## config.mk

```make
export PLATFORM = asap7
export DESIGN_NAME = ex_muldiv_unit
export DESIGN_NICKNAME = d
export VERILOG_FILES = /design/src/rtl/riscv_muldiv_pkg.sv /design/src/rtl/muldiv_operand_prep.sv /design/src/rtl/ex_muldiv_unit.sv
export SDC_FILE = /design/constraint.sdc
export NUM_CORES = 1
export LEC_CHECK = 0
export BUFFER_PORTS_ARGS = -buffer_cell BUFx2_ASAP7_75t_R
export CORE_MARGIN = 1.2
export CORE_UTILIZATION = 65
export CORNER = TC
export DETAILED_ROUTE_END_ITERATION = 10
export PLACE_DENSITY = 0.87
export SETUP_SLACK_MARGIN = 5.0
export SYNTH_ARGS = -nofsm -noshare
export SYNTH_HDL_FRONTEND = slang
export SYNTH_SLANG_ARGS = --single-unit
```

## constraint.sdc

```tcl
# times in ps, capacitances in fF
create_clock -name clk -period 2000 [get_ports clk]
set_input_delay 100 -clock clk [delete_from_list [all_inputs] [get_ports clk]]
set_output_delay 100 -clock clk [all_outputs]
set_load 0.5 [all_outputs]
```

## src/rtl/riscv_muldiv_pkg.sv

```systemverilog
// -----------------------------------------------------------------------------
// riscv_muldiv_pkg
// Shared definitions for the EX-stage RV32M multiply/divide unit:
//   - default operand width (MD_XLEN)
//   - funct3 encodings of the M-extension operations
//   - controller state enum
//   - RISC-V divide corner-case constants (MIN_INT, ALL_ONES)
// Optional feature macro used by the unit: MULDIV_ZERO_SKIP_EN
// -----------------------------------------------------------------------------
package riscv_muldiv_pkg;

  localparam int unsigned MD_XLEN = 32;

  // funct3 encodings of the M-extension operations
  localparam logic [2:0] OP_MUL    = 3'd0;
  localparam logic [2:0] OP_MULH   = 3'd1;
  localparam logic [2:0] OP_MULHSU = 3'd2;
  localparam logic [2:0] OP_MULHU  = 3'd3;
  localparam logic [2:0] OP_DIV    = 3'd4;
  localparam logic [2:0] OP_DIVU   = 3'd5;
  localparam logic [2:0] OP_REM    = 3'd6;
  localparam logic [2:0] OP_REMU   = 3'd7;

  // Corner-case constants at the default width
  localparam logic [MD_XLEN-1:0] MIN_INT  = {1'b1, {(MD_XLEN-1){1'b0}}};
  localparam logic [MD_XLEN-1:0] ALL_ONES = {MD_XLEN{1'b1}};

  typedef enum logic [1:0] {
    ST_IDLE = 2'd0,
    ST_CALC = 2'd1,
    ST_DONE = 2'd2
  } muldiv_state_t;

endpackage

```

## src/rtl/muldiv_operand_prep.sv

```systemverilog
// -----------------------------------------------------------------------------
// muldiv_operand_prep
// Combinational operand conditioning for the iterative multiply/divide unit.
// Decides per-op signedness, converts both operands to magnitudes, produces the
// sign to apply to the final result and detects the single-cycle cases.
//
// Ports:
//   i_op             funct3 of the M-extension operation
//   i_rs1 / i_rs2    forwarded source operands
//   o_absRs1/2       operand magnitudes (unsigned)
//   o_negResult      final result must be negated (product / quotient sign,
//                    or dividend sign for REM)
//   o_special        operation completes without iterating
//   o_specialResult  result to use when o_special is set
//
// Optional feature macro: MULDIV_ZERO_SKIP_EN
//   When defined, a multiply with a zero operand or a divide of zero by a
//   nonzero divisor is also reported as a single-cycle case with result 0.
// -----------------------------------------------------------------------------
module muldiv_operand_prep
  import riscv_muldiv_pkg::*;
#(
  parameter int XLEN = MD_XLEN
) (
  input  logic [2:0]      i_op,
  input  logic [XLEN-1:0] i_rs1,
  input  logic [XLEN-1:0] i_rs2,
  output logic [XLEN-1:0] o_absRs1,
  output logic [XLEN-1:0] o_absRs2,
  output logic            o_negResult,
  output logic            o_special,
  output logic [XLEN-1:0] o_specialResult
);

  localparam logic [XLEN-1:0] MIN_VAL  = {1'b1, {(XLEN-1){1'b0}}};
  localparam logic [XLEN-1:0] ONES_VAL = {XLEN{1'b1}};

  logic w_isDiv;
  logic w_isRem;
  logic w_rs1Signed;
  logic w_rs2Signed;
  logic w_rs1Neg;
  logic w_rs2Neg;
  logic w_divZero;
  logic w_overflow;
  logic w_zeroSkip;

  assign w_isDiv = i_op[2];
  assign w_isRem = i_op[2] & i_op[1];

  // MUL is treated as unsigned: its low half is identical either way
  assign w_rs1Signed = (i_op == OP_MULH) | (i_op == OP_MULHSU) |
                       (i_op == OP_DIV)  | (i_op == OP_REM);
  assign w_rs2Signed = (i_op == OP_MULH) | (i_op == OP_DIV) | (i_op == OP_REM);

  assign w_rs1Neg = w_rs1Signed & i_rs1[XLEN-1];
  assign w_rs2Neg = w_rs2Signed & i_rs2[XLEN-1];

  // Negating MIN_VAL yields MIN_VAL, which is the correct unsigned magnitude
  assign o_absRs1 = w_rs1Neg ? (~i_rs1 + 1'b1) : i_rs1;
  assign o_absRs2 = w_rs2Neg ? (~i_rs2 + 1'b1) : i_rs2;

  // Remainder takes the dividend sign; product and quotient take the XOR
  assign o_negResult = w_isRem ? w_rs1Neg : (w_rs1Neg ^ w_rs2Neg);

  assign w_divZero  = w_isDiv & (i_rs2 == '0);
  // Only the signed ops (DIV, REM) have funct3 bit 0 clear
  assign w_overflow = w_isDiv & ~i_op[0] & (i_rs1 == MIN_VAL) & (i_rs2 == ONES_VAL);

`ifdef MULDIV_ZERO_SKIP_EN
  assign w_zeroSkip = w_isDiv ? ((i_rs1 == '0) & (i_rs2 != '0))
                              : ((i_rs1 == '0) | (i_rs2 == '0));
`else
  assign w_zeroSkip = 1'b0;
`endif

  assign o_special = w_divZero | w_overflow | w_zeroSkip;

  // Divide-by-zero wins over the zero-skip result (0/0 still yields all ones)
  assign o_specialResult = w_divZero  ? (i_op[1] ? i_rs1 : ONES_VAL) :
                           w_overflow ? (i_op[1] ? '0 : MIN_VAL) :
                           '0;

endmodule

```

## src/rtl/ex_muldiv_unit.sv

```systemverilog
// -----------------------------------------------------------------------------
// ex_muldiv_unit
// Iterative RV32M multiply/divide unit sitting after the ID/EX register.
// A radix-2 shift-add multiplier and a restoring divider share one adder and
// one accumulator/low-word register pair. Divide corner cases finish in one
// cycle. Operands are latched at start so upstream need not hold them.
//
// Ports:
//   clk, rst_n        clock, synchronous active-low reset
//   start_i           M-extension instruction present (sampled in IDLE only)
//   op_i              funct3 of the operation
//   rs1_data_i        dividend / multiplicand
//   rs2_data_i        divisor / multiplier
//   flush_i           abort any operation, no done_o
//   busy_o            iterating
//   done_o            result valid, one cycle
//   result_o          result, held until replaced by the next completion
//   stall_req_o       pipeline stall while accepting or iterating
//
// Optional feature macro: MULDIV_ZERO_SKIP_EN (handled in muldiv_operand_prep)
// -----------------------------------------------------------------------------
module ex_muldiv_unit
  import riscv_muldiv_pkg::*;
#(
  parameter int XLEN = MD_XLEN
) (
  input  logic            clk,
  input  logic            rst_n,
  input  logic            start_i,
  input  logic [2:0]      op_i,
  input  logic [XLEN-1:0] rs1_data_i,
  input  logic [XLEN-1:0] rs2_data_i,
  input  logic            flush_i,
  output logic            busy_o,
  output logic            done_o,
  output logic [XLEN-1:0] result_o,
  output logic            stall_req_o
);

  localparam int CW = $clog2(XLEN);
  localparam logic [CW-1:0] LAST_ITER = CW'(XLEN - 1);

  muldiv_state_t   r_state;
  logic            r_busy;
  logic            r_done;
  logic [XLEN-1:0] r_result;
  logic [XLEN-1:0] r_acc;
  logic [XLEN-1:0] r_lo;
  logic [XLEN-1:0] r_b;
  logic [CW-1:0]   r_count;
  logic [2:0]      r_op;
  logic            r_neg;

  logic [XLEN-1:0]   w_absRs1;
  logic [XLEN-1:0]   w_absRs2;
  logic              w_negResult;
  logic              w_special;
  logic [XLEN-1:0]   w_specialResult;
  logic              w_isDiv;
  logic [XLEN:0]     w_opA;
  logic [XLEN:0]     w_addend;
  logic [XLEN:0]     w_sum;
  logic [XLEN-1:0]   w_nextAcc;
  logic [XLEN-1:0]   w_nextLo;
  logic [2*XLEN-1:0] w_prod;
  logic [2*XLEN-1:0] w_prodSigned;
  logic [XLEN-1:0]   w_mulResult;
  logic [XLEN-1:0]   w_divRaw;
  logic [XLEN-1:0]   w_divResult;
  logic [XLEN-1:0]   w_final;

  muldiv_operand_prep #(
    .XLEN (XLEN)
  ) u_prep (
    .i_op            (op_i),
    .i_rs1           (rs1_data_i),
    .i_rs2           (rs2_data_i),
    .o_absRs1        (w_absRs1),
    .o_absRs2        (w_absRs2),
    .o_negResult     (w_negResult),
    .o_special       (w_special),
    .o_specialResult (w_specialResult)
  );

  // Shared adder. Multiply: acc + (multiplier LSB ? multiplicand : 0).
  // Divide: {acc, next dividend bit} - divisor, with bit XLEN as the borrow.
  assign w_isDiv  = r_op[2];
  assign w_opA    = w_isDiv ? {r_acc, r_lo[XLEN-1]} : {1'b0, r_acc};
  assign w_addend = w_isDiv ? ~{1'b0, r_b} : (r_lo[0] ? {1'b0, r_b} : '0);
  assign w_sum    = w_opA + w_addend + {{XLEN{1'b0}}, w_isDiv};

  // Multiply shifts the {acc, lo} pair right; divide shifts it left and
  // restores the partial remainder when the subtraction borrowed.
  assign w_nextAcc = w_isDiv ? (w_sum[XLEN] ? w_opA[XLEN-1:0] : w_sum[XLEN-1:0])
                             : w_sum[XLEN:1];
  assign w_nextLo  = w_isDiv ? {r_lo[XLEN-2:0], ~w_sum[XLEN]}
                             : {w_sum[0], r_lo[XLEN-1:1]};

  // Final result from the values produced by the last iteration
  assign w_prod       = {w_nextAcc, w_nextLo};
  assign w_prodSigned = r_neg ? (~w_prod + 1'b1) : w_prod;
  assign w_mulResult  = (r_op == OP_MUL) ? w_prodSigned[XLEN-1:0]
                                         : w_prodSigned[2*XLEN-1:XLEN];
  assign w_divRaw     = r_op[1] ? w_nextAcc : w_nextLo;
  assign w_divResult  = r_neg ? (~w_divRaw + 1'b1) : w_divRaw;
  assign w_final      = w_isDiv ? w_divResult : w_mulResult;

  // Controller and datapath registers. Flush returns to IDLE without touching
  // the result; start is only looked at in IDLE.
  always_ff @(posedge clk) begin
    if (!rst_n) begin
      r_state  <= ST_IDLE;
      r_busy   <= 1'b0;
      r_done   <= 1'b0;
      r_result <= '0;
      r_acc    <= '0;
      r_lo     <= '0;
      r_b      <= '0;
      r_count  <= '0;
      r_op     <= OP_MUL;
      r_neg    <= 1'b0;
    end else if (flush_i) begin
      r_state <= ST_IDLE;
      r_busy  <= 1'b0;
      r_done  <= 1'b0;
      r_count <= '0;
    end else begin
      case (r_state)
        ST_IDLE: begin
          r_done <= 1'b0;
          if (start_i) begin
            r_op    <= op_i;
            r_neg   <= w_negResult;
            r_count <= '0;
            if (w_special) begin
              r_result <= w_specialResult;
              r_state  <= ST_DONE;
              r_done   <= 1'b1;
            end else begin
              r_acc   <= '0;
              // Multiply shifts the multiplier through lo; divide shifts the
              // dividend through lo and keeps the divisor in b.
              r_lo    <= op_i[2] ? w_absRs1 : w_absRs2;
              r_b     <= op_i[2] ? w_absRs2 : w_absRs1;
              r_state <= ST_CALC;
              r_busy  <= 1'b1;
            end
          end
        end
        ST_CALC: begin
          r_acc <= w_nextAcc;
          r_lo  <= w_nextLo;
          if (r_count == LAST_ITER) begin
            r_count  <= '0;
            r_result <= w_final;
            r_state  <= ST_DONE;
            r_busy   <= 1'b0;
            r_done   <= 1'b1;
          end else begin
            r_count <= r_count + CW'(1);
          end
        end
        ST_DONE: begin
          r_state <= ST_IDLE;
          r_done  <= 1'b0;
        end
        default: begin
          r_state <= ST_IDLE;
          r_busy  <= 1'b0;
          r_done  <= 1'b0;
        end
      endcase
    end
  end

  assign busy_o      = r_busy;
  assign done_o      = r_done;
  assign result_o    = r_result;
  // Dropped in DONE so the pipeline advances while the result is consumed
  assign stall_req_o = ((r_state == ST_IDLE) & start_i & ~flush_i) | (r_state == ST_CALC);

endmodule

```

==> results of run 1 <==
[registers in the layout (all words and copies together), names as in the netlist]
name      count
busy_o        1
r_neg         1
r_op          3
r_b          32
result_o     32
r_state       2
r_acc        32
r_lo         32
done_o        1
r_count       5
[cells in the mapped netlist (16+ instances only)]
cell type	instances
OAI22x1	16
AO21x1	238
OR3x1	130
XNOR2x2	131
AO32x1	48
AOI211x1	56
XOR2x2	42
OAI21x1	46
AO221x1	42
OA211x2	170
AND4x1	44
OR4x1	48
NAND3x1	16
OA31x2	26
AOI21x1	39
BUFx2	191
AND2x2	209
DFFHQNx1	141
INVx1	162
NAND2x1	211
OA21x2	171
NOR2x1	96
OR5x1	22
AND3x1	95
OR2x2	60
AOI221x1	19
[final timing paths]
| check | endpoint | slack, ps | cells after the start |
|---|---|---|---|
| setup / recovery | result_o[23]$_SDFFE_PN0P_ | 799 | 18 |
| hold / removal | r_count[3]$_SDFFE_PP0P_ | 36 | 2 |
| setup reg to reg | result_o[23]$_SDFFE_PN0P_ | 799 | 18 |
| hold reg to reg | result_o[24]$_SDFFE_PN0P_ | 56 | 1 |
[layer usage]
layer  vias to the layer above  track usage [%]
M1                        9249                -
M7                           -                0
M4                         373            8.326
M5                          18            5.092
M6                           0                0
M3                        2837            35.31
M2                       13620            37.58
[critical path, cell delays in order (launching register included)]
cell and delay, ps:
DFFHQNx3 129, INVx4 80, BUFx6f 72, AND2x2 53, AO21x1 23, AOI221x1 35
OR4x1 50, OR4x1 54, OAI21x1 35, AOI22x1 59, NAND2x1 112, AOI221x1 81
OA31x2 53, OR4x1 58, OR4x1 57, NAND2x1 19, XNOR2x2 43, AO221x1 30
OA211x2 36
[power breakdown]
part | internal [mW] | switching [mW] | total, mW
Sequential | 0.0891 | 0.00717 | 0.0963
Combinational | 0.0913 | 0.107 | 0.198
Clock | 0.0660 | 0.0359 | 0.102
[layout make-up]
cell class	instances	area, um^2	share of cell area [%]
tap	156	4.549	1.531
sequential	141	41.17	13.86
clock buffer	30	6.342	2.135
inverter	164	7.261	2.444
multi-input combinational	2067	228.5	76.91
timing repair buffer	119	9.069	3.053
clock inverter	2	0.1895	0.06380
[cells by family (layout without fill, tap and decap cells)]
logic type	after synthesis	count (layout)
simple gates	959	959
compound gates	923	923
buf+inv	373	315
xor+xnor	174	174
flops	141	141
fa+ha+maj	11	11
[placed cells by master, fill, tap and decap left out, types with 56 or more instances in the layout]
| cell | netlist | layout |
|---|---|---|
| NOR2x1 | 96 | 96 |
| OR2x2 | 60 | 60 |
| AO21x1 | 238 | 238 |
| XNOR2x2 | 131 | 131 |
| NAND2x1 | 211 | 211 |
| AND3x1 | 95 | 95 |
| OA21x2 | 171 | 171 |
| BUFx2 | 191 | 104 |
| OR3x1 | 130 | 130 |
| AND2x2 | 209 | 209 |
| DFFHQNx1 | 141 | 138 |
| AOI211x1 | 56 | 56 |
| INVx1 | 162 | 161 |
| OA211x2 | 170 | 170 |
[metrics by stage]
step	utilization, %	power [mW]	worst slack (ps)	instance area (um^2)	cells
finish	66.64	0.3967	799.5	297.1	2679
global route	66.64	0.4029	794.0	297.1	2679
CTS	66.64	0.3912	849.3	297.1	2679
detailed placement	65.18	0.2918	854.2	290.6	2647
global placement	65.18	0.2894	880.3	290.6	2647
floorplan	-	0.2672	755.6	292.7	2581
==> impl_metrics.toml, run 1 <==
[synthesis]
syn_nets = 2654
synth_xor_area_share_pct = 9.539
synth_fa_ha_area_share_pct = 0.5429
synth_top_area_share_pct = 14.05
synth.distinct_cells = 46
synthTopCellsByArea = "DFFHQNx1 (14%), XNOR2x2 (7.2%), AO21x1 (7.1%)"
synth-compound-area-share_pct = 37.76
yosysWarnings = 1
avgSynthCellArea_um2 = 0.1134
ys_ff_latch = 141
synth_ff_type = "DFFHQNx1"
ys_seq_area_share_pct = 14.05
synth_area_um2 = 292.7
async_flop_share_pct = 0
synth_comb_area_leader = "compound AO/OA/AOI/OAI gates"
yosys.area.top_type = "DFFHQNx1"
yosys.area_share.simple_pct = 30.23
synthCells = 2581

[outcome]
outcome = "completed"

[worst_setup_path]
setup.worst_path.start = "r_op[2]$_SDFFE_PN0P_"
critPathCaptureType = "flip-flop"
crit_fanout = 123
cp_data_required_time_ps = 2084
crit_arrival_ps = 1285
critPathLaunchType = "flip-flop"
path_class = "reg2reg"
reg2reg_from = "r_op[2]$_SDFFE_PN0P_"

[timing]
slew_violations = 0
tns_ps = 0
fin_crit_ps = 1201
slew_headroom_pct = 4.570
rsz0062_at_grt = "false"
worstMarginPinSlew_ps = 305.4
finalCritPeriodShare_pct = 60.03
hold-worst-slack_ps = 35.51
final-hold-violation-count = 0
max_freq_mhz = 833.0
clock_skew_ps = 12.54
setup_viol = 0

[clock_tree]
h-tree-depth = 4
cts_tree = "done"
postCtsHoldBufs = 0
ctsResizeCount = 0
clkSinkCount = 141
cts_buffers = 17
postCtsSetupBuffers = 0
clkLatencyLatePin_ps = 95
clock-root-buffer = "BUFx4"
cts_max_path_buffers = 2
clk_pin_slew_ps = 16

[floorplanning]
start_util_pct = 65.66
ios = 106
rows = 78
floorplan.die_area_um2 = 557.9
die_height_um = 23.62
die_w_um = 23.62
core_area_um2 = 445.8

[min_path]
min_from = "flush_i"
worst_hold_path_type = "in2reg"

[drt]
remaining_drc_errors = 0
wl_m3_um = 4089
avgRoutedWirePerCell_um = 3.200
ant_nets = 0
routedLengthm2_um = 2505
dr.max_layer_used = "M6"
m4_wirelength_um = 1582
drt_first_pass_iters = 5
via_per_inst = 9.740
vias = 26090
wl_um = 8574
drt_iter0_markers = 863

[finish]
n_antenna_cell = 0
final_layout_size_suffix_gt1_share_pct = 40.23
n_fill_cell = 2258
nets = 2583
syn_to_final_growth_pct = 1.494

[place]
hpwl_um = 6659
portBuffers = 105
routabilityCongestion = 0.6728

[pwr]
leakage_nw = 263.5
p_per_area_mw_per_mm2 = 1335
ir_drop_mv = 0.9857

[grt]
grt_max_degree = 124
grt_pass1_vias = 22230
globalRouteOverflowTotal = 0
grt_usage_pct = 17.68
grt_pass1_wl_um = 12520

[run]
max_cap_viol_count = 0
No activity file was read; power rests on OpenSTA's default activity.
==> run 2: changes to the inputs <==
CORE_UTILIZATION = 64   (was 65)
PLACE_DENSITY = 0.86   (was 0.87)
clock period = 1150 ps   (was 2000 ps; I/O delays follow)
==> run 2 against run 1 <==
Clock power rose by 110%. Count of clock-buffer cells in the layout fell by 5. Via count rose by 1.2%. Non-clock buffer count rose by 8. Sequential share of layout area fell by 0.093 points. Final area rose by 0.68%. Critical path type unchanged.
==> impl_metrics.toml, run 2 (synthesized netlist as in run 1, its figures left out) <==
[outcome]
outcome = "completed"

[grt]
grt_usage_pct = 18.21
globalRouteOverflowTotal = 0
grt_max_degree = 144
grt_pass1_vias = 22670
grt_pass1_wl_um = 12910

[clock_tree]
cts_max_path_buffers = 2
h-tree-depth = 4
clkSinkCount = 141
ctsResizeCount = 0
clkLatencyLatePin_ps = 88
cts_tree = "done"
clock-root-buffer = "BUFx8"
cts_buffers = 17
clk_pin_slew_ps = 14

[place]
routabilityCongestion = 0.6956
portBuffers = 105
hpwl_um = 6833

[floorplanning]
core_area_um2 = 449.2
floorplan.die_area_um2 = 565.7
rows = 78
die_height_um = 23.79
ios = 106
die_w_um = 23.79
start_util_pct = 65.16

[min_path]
min_from = "op_i[0]"
worst_hold_path_type = "in2reg"

[drt]
ant_nets = 0
via_per_inst = 9.825
remaining_drc_errors = 0
avgRoutedWirePerCell_um = 3.304
drt_iter0_markers = 931
vias = 26400
drt_first_pass_iters = 4
wl_um = 8877

[timing]
fin_crit_ps = 1081
slew_violations = 0
final-hold-violation-count = 0
tns_ps = 0
slew_headroom_pct = 12.25
rsz0062_at_grt = "false"
finalCritPeriodShare_pct = 94.01
clock_skew_ps = 13.46
setup_viol = 0
worstMarginPinSlew_ps = 280.8
max_freq_mhz = 925.0

[finish]
layout_commonest_cell = "AO21x1"
n_fill_cell = 2315
n_antenna_cell = 0
final_layout_size_suffix_gt1_share_pct = 40.42
most-common-layout-cells = "AO21x1 (238), NAND2x1 (211), AND2x2 (209), OA21x2 (171), OA211x2 (170)"
nets = 2591
syn_to_final_growth_pct = 2.182
final_util_pct = 66.58

[pwr]
p_seq_share_pct = 23.0
p_per_area_mw_per_mm2 = 2428
power.switching_uw = 275.8
p_int_uw = 450.1
combPwrFrac_pct = 48.1
p_sw_share_pct = 37.98
ir_drop_mv = 1.425
leakage_nw = 267.0
power_frac_clock_pct = 28.9

[worst_setup_path]
path_class = "reg2reg"
setup.worst_path.start = "r_op[2]$_SDFFE_PN0P_"
crit_fanout = 143
critPathCaptureType = "flip-flop"
cp_data_required_time_ps = 1222
reg2reg_from = "r_op[2]$_SDFFE_PN0P_"
crit_arrival_ps = 1153
critPathLaunchType = "flip-flop"

[run]
max_cap_viol_count = 0
-- run 2: path summary, 6_finish.rpt --
check | to | slack (ps) | depth (start not counted)
setup / recovery | result_o[23]$_SDFFE_PN0P_ | 69 | 18
hold / removal | r_op[0]$_SDFFE_PN0P_ | 12 | 2
setup reg to reg | result_o[23]$_SDFFE_PN0P_ | 69 | 18
hold reg to reg | result_o[24]$_SDFFE_PN0P_ | 53 | 1
-- run 2: cell type report --
cell class	count	area, um^2	area share, %
inverter	164	7.261	2.428
sequential	141	41.17	13.77
timing repair buffer	127	9.754	3.261
clock buffer	25	7.144	2.389
clock inverter	7	0.7144	0.2389
tap	156	4.549	1.521
multi-input combinational	2067	228.5	76.40
-- run 2: layer usage --
layer / global-route usage, % / vias to the layer above / wire (um)
M6: 0.2502 / 0 / 15
M5: 5.133 / 21 / 384
M4: 7.533 / 382 / 1665
M2: 38.48 / 13780 / 2501
M7: 0 / - / 0
M1: - / 9264 / -
M3: 37.40 / 2957 / 4310
-- run 2: per-stage QoR --
| stage | setup slack (ps) | hold slack (ps) | total power [mW] | cells | area [um^2] |
|---|---|---|---|---|---|
| 6_report | 68.93 | 12.08 | 0.7262 | 2687 | 299.1 |
| 5_1_grt | 59.00 | 8.853 | 0.7362 | 2687 | 299.1 |
| 4_1_cts | 106.8 | 8.451 | 0.7154 | 2687 | 299.1 |
| 3_5_place_dp | 117.6 | 52.57 | 0.5090 | 2654 | 291.2 |
| 3_3_place_gp | 137.2 | 52.27 | 0.5048 | 2654 | 291.2 |
| 2_1_floorplan | 6.657 | 50.55 | 0.4652 | 2581 | 293.1 |
-- run 2: critical path, cell delays in order (launching register included) --
cell and delay (ps):
DFFHQNx3 104, INVx4 22, BUFx6f 66, AND2x2 49
AO21x1 22, AOI221x1 36, OR4x1 50, OR4x1 54
OAI21x1 34, AOI22x1 59, NAND2x1 113, AOI221x1 79
OA31x2 52, OR4x1 58, OR4x1 57, NAND2x1 19
XNOR2x2 42, AO221x1 30, OA211x2 36
-- run 2: power groups by stage --
stage	Sequential [mW]	Clock (mW)	Combinational (mW)
4_1_cts	0.166	0.209	0.340
3_5_place_dp	0.170	0	0.339
3_3_place_gp	0.170	0	0.335
5_1_grt	0.167	0.214	0.355
6_report	0.167	0.210	0.349
2_1_floorplan	0.165	0	0.300
-- run 2: what timing repair did --
| action | CTS | global route |
|---|---|---|
| hold endpoints to repair | 1 | 0 |
| hold buffers | 1 | 0 |
| setup buffers | 0 | 0 |
==> run 3: changes to the inputs <==
CORE_ASPECT_RATIO = 0.75   (was default)
==> run 3 against run 2 <==
The run now ends with slew limit unresolved. Maximum frequency down 4.9%. Via count up 1.4%. Critical path type unchanged. Non-clock buffer count down 4. Clock power down 3%. Worst setup slack worse by 56 ps. Critical endpoint unchanged. Cell count down 0.89%. Clock skew up 4.3 ps.
==> impl_metrics.toml, run 3 (synthesized netlist as in run 1, its figures left out) <==
[grt]
grt_pass1_wl_um = 12940
grt_pass1_vias = 22210
grt_usage_pct = 18.35
grt_max_degree = 142
globalRouteOverflowTotal = 0

[pwr]
leakage_nw = 266.1
p_per_area_mw_per_mm2 = 2417
ir_drop_mv = 1.746

[finish]
multiInputGateArea_um2 = 228.5
layout_commonest_cell = "AO21x1"
final_cell_area_um2 = 298.6
syn_to_final_growth_pct = 2.007
n_fill_cell = 2174
n_antenna_cell = 0
final_layout_size_suffix_gt1_share_pct = 40.36
nets = 2587
most-common-layout-cells = "AO21x1 (238), NAND2x1 (211), AND2x2 (209), OA21x2 (171), OA211x2 (170)"
regArea_um2 = 41.17

[outcome]
violations = "slew limit"
outcome = "finished, violations left"

[floorplanning]
floorplan.die_area_um2 = 566.8
ios = 106
die_height_um = 20.92
die_w_um = 27.09
rows = 68
start_util_pct = 64.74
core_area_um2 = 452.1

[drt]
drt_iter0_markers = 1108
ant_nets = 0
wl_m3_um = 3943
m4_wirelength_um = 2107
remaining_drc_errors = 0
vias = 26780
avgRoutedWirePerCell_um = 3.389
drt_first_pass_iters = 5
wl_um = 9024
via_per_inst = 10.06
routedLengthm2_um = 2621

[timing]
finalCritPeriodShare_pct = 98.87
worstMarginPinSlew_ps = 364.6
rsz0062_at_grt = "false"
fin_crit_ps = 1137
max_freq_mhz = 879.5
tns_ps = 0
final-hold-violation-count = 0
setup_viol = 0
slew_headroom_pct = -13.93
clock_skew_ps = 17.81
hold-worst-slack_ps = 14.54
slew_violations = 68

[worst_setup_path]
crit_arrival_ps = 1209
cp_data_required_time_ps = 1222
critPathCaptureType = "flip-flop"
path_class = "reg2reg"
critPathLaunchType = "flip-flop"
crit_fanout = 141

[clock_tree]
clkLatencyLatePin_ps = 91
ctsResizeCount = 0
clock-root-buffer = "BUFx8"
cts_buffers = 17
cts_tree = "done"
clkSinkCount = 141
cts_max_path_buffers = 2
clk_pin_slew_ps = 15
postCtsSetupBuffers = 0
postCtsHoldBufs = 1
h-tree-depth = 4

[place]
portBuffers = 105
routabilityCongestion = 0.7219
hpwl_um = 6954
place_area_um2 = 290.3

[min_path]
worst_hold_path_type = "in2reg"

[run]
max_cap_viol_count = 0
run 3: cell types whose count changed in the layout (fill, tap and decap cells not counted), moves of 2 or more:
cell and change:
BUFx3 -4, INVx6 -2, BUFx4f -3, INVx5 +2, CKINVDCx5p33 +2
run 3: cell type report:
cell class	count	area share, %
clock buffers	21	2.163
clock inverters	11	0.5860
inverters	164	2.437
multi-input cells	2067	76.53
flip-flops and latches	141	13.79
well taps	136	1.328
repair buffers	123	3.169
run 3: final timing paths:
path	cells past startpoint	slack [ps]	to	startpoint
worst max-delay path	20	13	result_o[23]$_SDFFE_PN0P_	r_op[2]$_SDFFE_PN0P_
worst min register to register	1	55	result_o[24]$_SDFFE_PN0P_	result_o[24]$_SDFFE_PN0P_
worst min-delay path	3	15	r_count[3]$_SDFFE_PP0P_	flush_i
worst max register to register	20	13	result_o[23]$_SDFFE_PN0P_	r_op[2]$_SDFFE_PN0P_
run 3: worst max-delay path: stages, from the launching register on:
cell and delay (ps):
DFFHQNx3 85, BUFx10 46, AND3x1 48, AO21x1 22, FAx1 32, OR4x1 43
OA211x2 38, AO31x2 24, OR5x1 51, AOI21x1 36, AO211x2 44, AOI22x1 53
NAND2x1 113, AOI221x1 80, OA31x2 53, OR4x1 57, OR4x1 57, NAND2x1 19
XNOR2x2 42, AO221x1 30, OA211x2 36
run 3: stage by stage:
step	power, mW	util, %	setup slack, ps	instances
2_1_floorplan	0.4652	-	6.657	2581
3_3_place_gp	0.5056	64.21	128.6	2630
3_5_place_dp	0.5093	64.21	109.5	2630
4_1_cts	0.7094	66.04	100.9	2663
5_1_grt	0.7302	66.04	47.13	2663
6_report	0.7217	66.04	13.03	2663
run 3: metal layers:
layer	vias to the layer above	part of all wire (%)	track usage (%)
M6	0	0.45	0.2190
M3	3185	44	33.07
M4	396	23	12.40
M7	-	0	0
M2	13900	29	40.45
M1	9256	-	-
M5	42	3.4	4.121
run 3: power breakdown:
part | leakage, nW | internal [mW] | total, mW | switching (mW)
Sequential | 31.5 | 0.156 | 0.167 | 0.0111
Clock | 11.6 | 0.126 | 0.204 | 0.0780
Combinational | 223 | 0.159 | 0.351 | 0.191
Total | 266 | 0.441 | 0.722 | 0.280
